`config.mk`:
```
export PLATFORM = asap7
export DESIGN_NAME = esn_readout
export DESIGN_NICKNAME = d
export VERILOG_FILES = /design/src/rtl/esn_pkg.sv /design/src/rtl/esn_readout_mac.sv /design/src/rtl/esn_readout.sv
export SDC_FILE = /design/constraint.sdc
export NUM_CORES = 1
export LEC_CHECK = 0
export ABC_CLOCK_PERIOD_IN_PS = 835
export BUFFER_PORTS_ARGS = -buffer_cell BUFx4_ASAP7_75t_R
export CORE_UTILIZATION = 30
export CORNER = TC
export DETAILED_ROUTE_END_ITERATION = 6
export PLACE_DENSITY = 0.54
export SLEW_MARGIN = 10
export SYNTH_ARGS = -nofsm -noshare
export SYNTH_HDL_FRONTEND = slang
export SYNTH_SLANG_ARGS = --single-unit
```
`constraint.sdc`:
```
# times in ps, capacitances in fF
create_clock -name iClk -period 835 [get_ports iClk]
set_input_delay 83.5 -clock iClk [delete_from_list [all_inputs] [get_ports iClk]]
set_output_delay 83.5 -clock iClk [all_outputs]
set_load 1 [all_outputs]
```
`src/rtl/esn_pkg.sv`:
```
// Shared definitions for the echo state network readout: width helpers and FSM encoding.
package esn_pkg;

  typedef logic [1:0] state_t;

  localparam state_t ST_IDLE  = 2'd0;
  localparam state_t ST_ACCUM = 2'd1;
  localparam state_t ST_DONE  = 2'd2;

  function automatic int clog2(input int value);
    int r;
    r = 0;
    while ((1 << r) < value) r++;
    return r;
  endfunction

  // Unsigned cell times signed weight, summed over all cells, cannot overflow this width.
  function automatic int calc_acc_width(input int dw, input int ww, input int rs);
    return dw + ww + clog2(rs) + 1;
  endfunction

endpackage

```
`src/rtl/esn_readout_mac.sv`:
```
// Signed multiply-accumulate: unsigned cell state times signed weight into a clearable accumulator.
module readout_mac
  import esn_pkg::*;
#(
  parameter int data_width   = 3,
  parameter int weight_width = 4,
  parameter int acc_width    = 10
) (
  input  logic                           clk,
  input  logic                           rst_n,
  input  logic                           en_i,
  input  logic                           clr_i,
  input  logic                           acc_en_i,
  input  logic [data_width-1:0]          cell_i,
  input  logic signed [weight_width-1:0] weight_i,
  output logic signed [acc_width-1:0]    acc_o
);

  localparam int prod_width = data_width + weight_width + 1;

  logic signed [prod_width-1:0] cell_ext;
  logic signed [prod_width-1:0] weight_ext;
  logic signed [prod_width-1:0] product;
  logic signed [acc_width-1:0]  product_ext;
  logic signed [acc_width-1:0]  acc_q, acc_d;

  // The cell is zero-extended so a top bit of 1 is never read as a sign.
  assign cell_ext    = $signed({{(prod_width - data_width){1'b0}}, cell_i});
  assign weight_ext  = {{(prod_width - weight_width){weight_i[weight_width-1]}}, weight_i};
  assign product     = cell_ext * weight_ext;
  assign product_ext = {{(acc_width - prod_width){product[prod_width-1]}}, product};

  // NOTE: combinational blocks assign a default first so no path leaves acc_d unassigned (no latch).
  always_comb begin
    acc_d = acc_q;
    if (clr_i) begin
      acc_d = '0;
    end else if (acc_en_i) begin
      acc_d = acc_q + product_ext;
    end
  end

  // NOTE: state registers use non-blocking assignments so every flop samples pre-edge values.
  always_ff @(posedge clk or negedge rst_n) begin
    if (!rst_n) begin
      acc_q <= '0;
    end else if (en_i) begin
      acc_q <= acc_d;
    end
  end

  assign acc_o = acc_q;

endmodule

```
`src/rtl/esn_readout.sv`:
```
// Linear readout of the reservoir: snapshots the cell vector and serially sums cell*weight.
module esn_readout
  import esn_pkg::*;
#(
  parameter  int reservoir_size = 3,
  parameter  int data_width     = 3,
  parameter  int weight_width   = 4,
  localparam int idx_width      = clog2(reservoir_size),
  localparam int acc_width      = calc_acc_width(data_width, weight_width, reservoir_size)
) (
  input  logic                                 iClk,
  input  logic                                 iRst_n,
  input  logic                                 iEn,
  input  logic [data_width*reservoir_size-1:0] iState,
  input  logic                                 iStart,
  input  logic                                 iWeWr,
  input  logic [idx_width-1:0]                 iWeAddr,
  input  logic [weight_width-1:0]              iWeData,
  output logic                                 oBusy,
  output logic [acc_width-1:0]                 oResult,
  output logic                                 oValid
);

  localparam logic [idx_width-1:0] last_idx = idx_width'(reservoir_size - 1);

  state_t                         state_q, state_d;
  logic [idx_width-1:0]           idx_q, idx_d;
  logic [data_width-1:0]          shadow_q [reservoir_size];
  logic signed [weight_width-1:0] weight_q [reservoir_size];
  logic signed [acc_width-1:0]    result_q, result_d;
  logic signed [acc_width-1:0]    acc;
  logic                           valid_q, valid_d;
  logic                           snap, mac_clr, mac_acc, we_ok;

  assign we_ok = iWeWr && (state_q == ST_IDLE) && (32'(iWeAddr) < 32'(reservoir_size));

  always_comb begin
    state_d  = state_q;
    idx_d    = idx_q;
    result_d = result_q;
    valid_d  = 1'b0;
    snap     = 1'b0;
    mac_clr  = 1'b0;
    mac_acc  = 1'b0;
    case (state_q)
      ST_IDLE: begin
        if (iStart) begin
          snap    = 1'b1;
          mac_clr = 1'b1;
          idx_d   = '0;
          state_d = ST_ACCUM;
        end
      end
      ST_ACCUM: begin
        mac_acc = 1'b1;
        idx_d   = idx_q + 1'b1;
        if (idx_q == last_idx) begin
          idx_d   = '0;
          state_d = ST_DONE;
        end
      end
      ST_DONE: begin
        result_d = acc;
        valid_d  = 1'b1;
        state_d  = ST_IDLE;
      end
      default: state_d = ST_IDLE;
    endcase
  end

  always_ff @(posedge iClk or negedge iRst_n) begin
    if (!iRst_n) begin
      state_q  <= ST_IDLE;
      idx_q    <= '0;
      result_q <= '0;
      valid_q  <= 1'b0;
    end else if (iEn) begin
      state_q  <= state_d;
      idx_q    <= idx_d;
      result_q <= result_d;
      valid_q  <= valid_d;
    end
  end

  // NOTE: the weight file is reset element by element because a reset must leave every weight at zero.
  always_ff @(posedge iClk or negedge iRst_n) begin
    if (!iRst_n) begin
      for (int k = 0; k < reservoir_size; k++) begin
        shadow_q[k] <= '0;
        weight_q[k] <= '0;
      end
    end else if (iEn) begin
      if (snap) begin
        for (int k = 0; k < reservoir_size; k++) begin
          shadow_q[k] <= iState[k*data_width +: data_width];
        end
      end
      if (we_ok) begin
        weight_q[iWeAddr] <= iWeData;
      end
    end
  end

  readout_mac #(
    .data_width  (data_width),
    .weight_width(weight_width),
    .acc_width   (acc_width)
  ) u_mac (
    .clk     (iClk),
    .rst_n   (iRst_n),
    .en_i    (iEn),
    .clr_i   (mac_clr),
    .acc_en_i(mac_acc),
    .cell_i  (shadow_q[idx_q]),
    .weight_i(weight_q[idx_q]),
    .acc_o   (acc)
  );

  assign oBusy   = (state_q != ST_IDLE);
  assign oResult = result_q;
  assign oValid  = valid_q;

endmodule

```
==> impl_metrics.csv, run 1 <==
group,metric,value,unit
synthesis,yosysWarningCount,1,
final_layout,final_cell_mix,"DFFASRHQNx1, TIEHIx1, BUFx4",
die,floorplan.initialDensity,30.6,%
timing,rsz0062_at_grt,"false",
clocking,cts_resized,0,
final_layout,final_area,50.9,um2
timing,setup-tns-final,0,ps
clocking,cts_hold_buf,0,
clocking,cts_tree,"built",
setup_path,end_kind,"flip-flop",
route,ant_nets,0,
die,design.die.area,198,um2
clocking,clk_latency,60,ps
die,io_pins,32,
clocking,clock_path_buffers,2,
timing,setup_viol,0,
worst_hold_path,hold_path_class,"in -> async",
timing,fin_crit_sh,78.0,%
final_layout,final_nets,404,
timing,relSlewSlack,45.5,%
route,drt-vias-per-instance,5.99,
final_layout,antenna_cells,0,
place,gp_congestion,0.530,
route,maxUsedRoutingLayer,"M5",
synthesis,synth_seq_cells,46,
flow_run,drv_cap,0,
route,routed_wl,751,um
timing,min_period,651,ps
setup_path,rr_startpoint,"idx_q[1]",
setup_path,setup.worst_path.start,"idx_q[1]",
clocking,cts_root_buf,"BUFx4",
final_layout,fillers,712,
die,die_x,14.1,um
clocking,cts_setup_buffers,0,
route,vias,2791,
final_layout,area_growth,16.1,%
setup_path,required,873,ps
route,routed-wl-m4,56,um
timing,hold_viol_final,0,
synthesis,syn_area,43.8,um2
clocking,numCtsBuffers,5,
setup_path,cp_slowest_cell,"DFFASRHQNx1",
timing,worst_slew_pin_slew,174,ps
clocking,clk_pin_slew_worst_paths,29,ps
global_routing,grt_use_total,4.83,%
global_routing,grt_pass1_vias,2464,
setup_path,cpPeakStageDelay,106,ps
route,wire_per_inst,1.61,um
place,io_buffers,31,
route,drtIter0Drc,47,
timing,slew_viol_final,0,
synthesis,avgSynthCellArea,0.140,um2
setup_path,crit_family,"adder cells",
setup_path,critical_path_class,"reg -> reg",
global_routing,overflow,0,
route,drc,0,
synthesis,synth_cell_type_count,39,
clocking,h-tree-depth,2,
timing,max_freq,1540,MHz
global_routing,grt_start_max_net_pins,47,
route,dr_wl_m3,349,um
place,postPlaceCellArea,49.9,um2
setup_path,worst_path_most_repeated_cell,"FAx1",
outcome,status,"completed",
synthesis,syn_inst,313,
timing,fin_skew,5.58,ps
die,num_rows,44,
synthesis,synth-seq-area-share,39.8,%
die,core,143,um2
synthesis,ys.flop_type,"DFFASRHQNx1",
final_layout,drive_above_1_share,26.5,%
setup_path,worstPathArrival,689,ps
setup_path,crit_fanout,13,
route,firstDrtPassIters,2,
place,place_hpwl,569,um
setup_path,crit_chain,"INVx2 > OR3x1 > OAI21x1 > AND2x2 > FAx1 > INVx1 > FAx1 > XOR2x2 > FAx1 > FAx1 > MAJx2 > MAJx2 > XNOR2x1 > OAI22x1",
global_routing,grt_pass1_wl,1220,um
synthesis,async_flop_share,100,%
route,wl_m2,333,um
setup_path,critPathBufInv,2,
clocking,cts.sinks,46,
setup_path,worst_setup_path_start_kind,"flip-flop",
die,dieHeight,14.1,um
[layer usage]
metal	track usage, %	up-vias
M1	-	1088
M2	11.8	1570
M3	8.98	117
M4	1.88	16
M5	0.971	0
M6	0	0
M7	0	-
[sequential cells by signal (all words and copies together), names as in the netlist]
| name | count |
|---|---|
| shadow_q | 9 |
| u_mac.acc_o | 10 |
| idx_q | 2 |
| oValid | 1 |
| state_q | 2 |
| weight_q | 12 |
| oResult | 10 |
[cell type report]
type | instances | area (um2) | area share (%)
multi-input cells | 211 | 23.1 | 45.4
flip-flops and latches | 46 | 17.4 | 34.3
repair buffers | 31 | 3.16 | 6.22
well taps | 88 | 2.57 | 5.05
tie cells | 46 | 2.01 | 3.96
inverters | 36 | 1.59 | 3.13
clock buffers | 7 | 0.919 | 1.81
clock inverters | 1 | 0.0729 | 0.143
[path summary, 6_finish.rpt]
kind	end	slack [ps]	depth (start not counted)
min reg2reg	u_mac.acc_o[9]	66	1
min	weight_q[8]	35	1
max in group asynchronous	oResult[5]	756	1
max	u_mac.acc_o[7]	184	14
max reg2reg	u_mac.acc_o[7]	184	14
min in group iClk	weight_q[4]	49	2
[worst register-to-register path, delay by kind of cell, from the launching register on]
family,cells,stage delay [ps]
compound gates,2,53
fa+ha+maj,6,268
flops,1,106
xor+xnor,2,65
buf+inv,2,69
simple gates,2,70
[kinds of logic (layout without fill, tap and decap cells)]
kind of cell	after synthesis	after routing	share of synthesized area, %
simple gates	102	102	21.1
compound gates	78	78	19.7
buf+inv	55	75	7.39
flops	46	46	39.8
xor+xnor	20	20	7.49
fa+ha+maj	11	11	4.46
other cells	1	46	0.0998
[cells in the mapped netlist (2+ instances only)]
cell | instances | area share (%)
DFFASRHQNx1 | 46 | 40
BUFx2 | 13 | 2.2
FAx1 | 7 | 3.3
AO22x1 | 2 | 0.60
XNOR2x2 | 8 | 2.9
INVx1 | 35 | 3.5
XOR2x2 | 7 | 2.6
OR3x1 | 5 | 1.0
AO21x1 | 35 | 7.0
NAND3x1 | 2 | 0.73
AND4x1 | 3 | 0.70
AND2x2 | 13 | 2.6
OR2x2 | 5 | 1.0
AO211x2 | 2 | 1.1
AO32x1 | 4 | 1.1
AND5x1 | 3 | 0.80
XNOR2x1 | 5 | 2.0
NOR2x1 | 26 | 5.2
OAI21x1 | 5 | 1.3
NAND2x1 | 34 | 6.8
OA211x2 | 2 | 0.53
OA21x2 | 13 | 3.0
OAI22x1 | 4 | 1.3
AO22x2 | 2 | 0.67
BUFx6f | 2 | 0.67
BUFx3 | 2 | 0.40
AOI21x1 | 3 | 0.80
AOI211x1 | 2 | 0.80
MAJx2 | 4 | 1.2
AND3x1 | 10 | 2.0
[metrics by stage]
stage	instances	hold WS, ps	utilization (%)	setup slack, ps
after floorplan	358	62.3	-	244
after global placement	458	65.3	34.9	197
after detailed placement	458	66.7	34.9	188
after CTS	466	42.7	35.5	186
after global routing	466	41.0	35.5	160
final	466	35.2	35.5	184
Power of run 1 is not shown: default switching activity piles up to over one toggle a cycle in this logic, so the estimate is an artifact.
==> inputs of run 2 (changes only) <==
- ABC_CLOCK_PERIOD_IN_PS: 835 -> 600
- clock period: 835 -> 600 ps (I/O delays scaled with it)
==> impl_metrics.csv, run 2 (synthesis gave the netlist of run 1 again) <==
group,metric,value,unit
die,num_rows,44,
clocking,h-tree-depth,2,
flow_run,drv_cap,0,
timing,rsz0062_at_grt,"false",
place,gp_congestion,0.525,
die,design.die.area,198,um2
die,core,143,um2
clocking,clk_latency,58,ps
clocking,cts_tree,"built",
route,drc,0,
setup_path,required,641,ps
clocking,clock_path_buffers,2,
global_routing,grt_start_max_net_pins,47,
route,ant_nets,0,
final_layout,antenna_cells,0,
route,drtIter0Drc,49,
global_routing,grt_pass1_wl,1250,um
setup_path,crit_fanout,10,
timing,slew_viol_final,0,
final_layout,largest_reg_flops,12,
route,firstDrtPassIters,2,
route,dr_wl_m3,361,um
final_layout,fillers,740,
final_layout,multi_input_area,23.1,um2
timing,max_freq,1730,MHz
die,io_pins,32,
final_layout,final_cell_mix,"DFFASRHQNx1, TIEHIx1, BUFx4",
setup_path,worst_setup_path_start_kind,"flip-flop",
global_routing,grt_use_total,4.89,%
route,routed_wl,747,um
timing,worst_slew_pin_slew,181,ps
clocking,cts.sinks,46,
timing,min_period,577,ps
setup_path,end_kind,"flip-flop",
timing,setup_viol,0,
route,vias,2775,
clocking,cts_root_buf,"BUFx4",
setup_path,cp_slowest_cell,"DFFASRHQNx1",
global_routing,overflow,0,
place,io_buffers,31,
setup_path,critical_path_class,"reg -> reg",
outcome,status,"completed",
final_layout,drive_above_1_share,28.0,%
setup_path,worst_path_most_repeated_cell,"FAx1",
die,dieHeight,14.1,um
place,place_hpwl,579,um
setup_path,worstPathArrival,618,ps
timing,hold_viol_final,0,
setup_path,cpPeakStageDelay,65,ps
worst_hold_path,hold_path_class,"in -> async",
route,wire_per_inst,1.58,um
die,floorplan.initialDensity,30.6,%
route,routed-wl-m4,49,um
timing,setup-tns-final,0,ps
route,wl_m2,324,um
route,drt-vias-per-instance,5.85,
final_layout,final_nets,412,
die,die_x,14.1,um
setup_path,crit_chain,"BUFx3 > OA211x2 > AO21x1 > AND2x2 > FAx1 > INVx1 > FAx1 > XOR2x2 > FAx1 > AO21x1 > OAI21x1 > MAJx2 > OAI21x1 > AND4x1 > AO221x2",
clocking,numCtsBuffers,5,
final_layout,seq_area,17.4,um2
final_layout,area_growth,17.8,%
timing,fin_skew,4.21,ps
clocking,clk_pin_slew_worst_paths,26,ps
timing,fin_crit_sh,96.1,%
global_routing,grt_pass1_vias,2629,
final_layout,regMostFlops,"weight_q",
timing,relSlewSlack,43.6,%
==> run 2: final timing paths <==
kind,startpoint,end,slack (ps),cells past startpoint
worst max-delay path,idx_q[0],u_mac.acc_o[8],23,15
worst min-delay path,iRst_n,weight_q[8],18,1
worst max register to register,idx_q[0],u_mac.acc_o[8],23,15
worst min register to register,u_mac.acc_o[9],u_mac.acc_o[9],66,1
max in group asynchronous,iRst_n,oResult[6],548,1
min in group iClk,iState[7],shadow_q[1],27,2
==> run 2: layout make-up <==
class,count,area share [%]
Clock buffer,8,1.86
Inverter,36,3.11
Multi-Input combinational cell,211,44.8
Sequential cell,46,33.8
Tap cell,88,4.97
Tie cell,46,3.90
Timing Repair Buffer,39,7.60
==> run 2: metrics by stage <==
step | utilization, % | cell area (um2) | instances | worst slack [ps] | hold slack (ps)
final | 36.1 | 51.6 | 474 | 23.4 | 18.1
after global routing | 36.1 | 51.6 | 474 | 0.768 | 18.4
after CTS | 36.0 | 51.5 | 473 | 14.8 | 19.4
after detailed placement | 35.3 | 50.5 | 465 | 18.0 | 67.1
after global placement | 35.3 | 50.5 | 465 | 24.3 | 65.5
after floorplan | - | 45.8 | 358 | 9.21 | 38.8
==> run 2: metal layers <==
layer  track usage (%)  share of wire [%]
M7                   0                  0
M6                   0                  0
M4                2.04                6.6
M3                9.43                 48
M2                11.4                 43
M5               0.971                1.5
==> run 2: repair_timing <==
action | in CTS | in global routing
hold buffers | 0 | 0
resized for setup | 0 | 1
setup buffers | 0 | 1
endpoints found under the setup margin | 0 | 3
==> run 2: worst max-delay path: cells and delay by family, from the launching register on <==
| family | cells | cell delay (ps) |
|---|---|---|
| xor gates and xnor gates | 1 | 42 |
| and+or+nand+nor | 2 | 55 |
| AOI/OAI and AO/OA | 6 | 148 |
| DFF | 1 | 65 |
| buffers and inverters | 2 | 50 |
| adders and majority gates | 4 | 197 |
Power of run 2 is left out for the same reason.
==> inputs of run 3 (changes only) <==
- CORE_MARGIN: not set -> 2.5
- CTS_CLUSTER_SIZE: not set -> 16
- PLACE_DENSITY: 0.54 -> 0.6
==> impl_metrics.csv, run 3 (synthesis gave the netlist of run 1 again) <==
group,metric,value,unit
outcome,status,"completed",
global_routing,overflow,0,
timing,slew_viol_final,0,
global_routing,grt_pass1_vias,2538,
die,core,143,um2
global_routing,grt_start_max_net_pins,47,
route,wire_per_inst,1.59,um
clocking,cts.sinks,46,
route,ant_nets,0,
global_routing,grt_pass1_wl,1240,um
clocking,cts_resized,0,
timing,hold_viol_final,0,
die,floorplan.initialDensity,30.6,%
global_routing,grt_use_total,3.26,%
route,firstDrtPassIters,4,
timing,min_period,572,ps
route,drt-vias-per-instance,5.86,
die,dieHeight,17.1,um
timing,fin_skew,4.10,ps
final_layout,final_cell_mix,"DFFASRHQNx1, TIEHIx1, BUFx4",
die,io_pins,32,
final_layout,antenna_cells,0,
timing,setup_viol,0,
final_layout,drive_above_1_share,28.0,%
timing,relSlewSlack,44.6,%
route,wl_m2,302,um
route,routed_wl,754,um
timing,fin_crit_sh,95.4,%
clocking,cts_hold_buf,0,
clocking,clk_latency,58,ps
route,dr_wl_m3,352,um
final_layout,largest_reg_flops,12,
timing,rsz0062_at_grt,"false",
setup_path,required,638,ps
clocking,clk_pin_slew_worst_paths,24,ps
flow_run,drv_cap,0,
clocking,cts_root_buf,"BUFx4",
final_layout,area_growth,17.2,%
setup_path,worst_setup_path_start_kind,"flip-flop",
clocking,h-tree-depth,2,
die,num_rows,44,
place,gp_congestion,0.530,
setup_path,worstPathArrival,610,ps
die,die_x,17.1,um
final_layout,regMostFlops,"weight_q",
clocking,numCtsBuffers,5,
clocking,cts_tree,"built",
route,drc,0,
route,drtIter0Drc,122,
worst_hold_path,hold_path_class,"in -> async",
final_layout,final_nets,412,
timing,worst_slew_pin_slew,177,ps
timing,max_freq,1750,MHz
die,design.die.area,292,um2
setup_path,end_kind,"flip-flop",
final_layout,fillers,706,
setup_path,crit_fanout,13,
clocking,clock_path_buffers,2,
place,io_buffers,31,
setup_path,critical_path_class,"reg -> reg",
route,vias,2780,
timing,setup-tns-final,0,ps
route,routed-wl-m4,76,um
place,place_hpwl,616,um
-- run 3: changes by cell type in the layout (fill, tap and decap cells not counted), sizes merged --
cell and change:
BUF -1, INV +1
-- run 3: routing by layer --
layer	part of all wire [%]	global-route usage (%)
M4	10	1.81
M5	2.9	0.730
M2	40	7.32
M6	0	0
M3	47	6.03
M7	0	0
-- run 3: final timing paths --
path | from | to | slack (ps) | cells after the start
worst max-delay path | idx_q[1] | u_mac.acc_o[7] | 28 | 15
worst min-delay path | iRst_n | weight_q[8] | 18 | 1
worst max register to register | idx_q[1] | u_mac.acc_o[7] | 28 | 15
worst min register to register | u_mac.acc_o[9] | u_mac.acc_o[9] | 64 | 1
max in group asynchronous | iRst_n | u_mac.acc_o[3] | 547 | 1
min in group iClk | iState[7] | shadow_q[1] | 27 | 2
-- run 3: final cells by class --
cell class / instances / area [um2] / share of cell area [%]
multi-input combinational: 211 / 23.1 / 45.0
sequential: 46 / 17.4 / 34.0
timing repair buffer: 39 / 3.92 / 7.64
tap: 88 / 2.57 / 5.00
tie: 46 / 2.01 / 3.92
inverter: 36 / 1.59 / 3.09
clock buffer: 7 / 0.656 / 1.28
clock inverter: 1 / 0.0729 / 0.142
-- run 3: worst max-delay path, stage by stage, from the launching register on --
cell and delay, ps:
DFFASRHQNx1 63, BUFx6f 28, INVx2 25, AO211x2 39, NAND2x1 13, AND2x2 26
FAx1 54, INVx1 19, FAx1 60, XOR2x2 42, FAx1 41, FAx1 36
MAJx2 38, MAJx2 30, XNOR2x1 22, OAI22x1 16
-- run 3: what timing repair did --
action,in CTS,in global routing
setup buffers,0,1
endpoints found under the setup margin,0,3
endpoints found under the hold margin,0,0
-- run 3: per-stage QoR --
stage | util [%] | setup WS (ps) | cell area, um2 | cells | hold WS [ps]
5_1_grt | 35.9 | 0.904 | 51.4 | 474 | 15.8
3_5_place_dp | 35.3 | 14.9 | 50.5 | 465 | 66.0
4_1_cts | 35.8 | 12.9 | 51.3 | 473 | 19.8
2_1_floorplan | - | 9.21 | 45.8 | 358 | 38.8
6_report | 35.9 | 27.6 | 51.4 | 474 | 18.5
3_3_place_gp | 35.3 | 25.6 | 50.5 | 465 | 65.6
Power of run 3 is left out for the same reason.
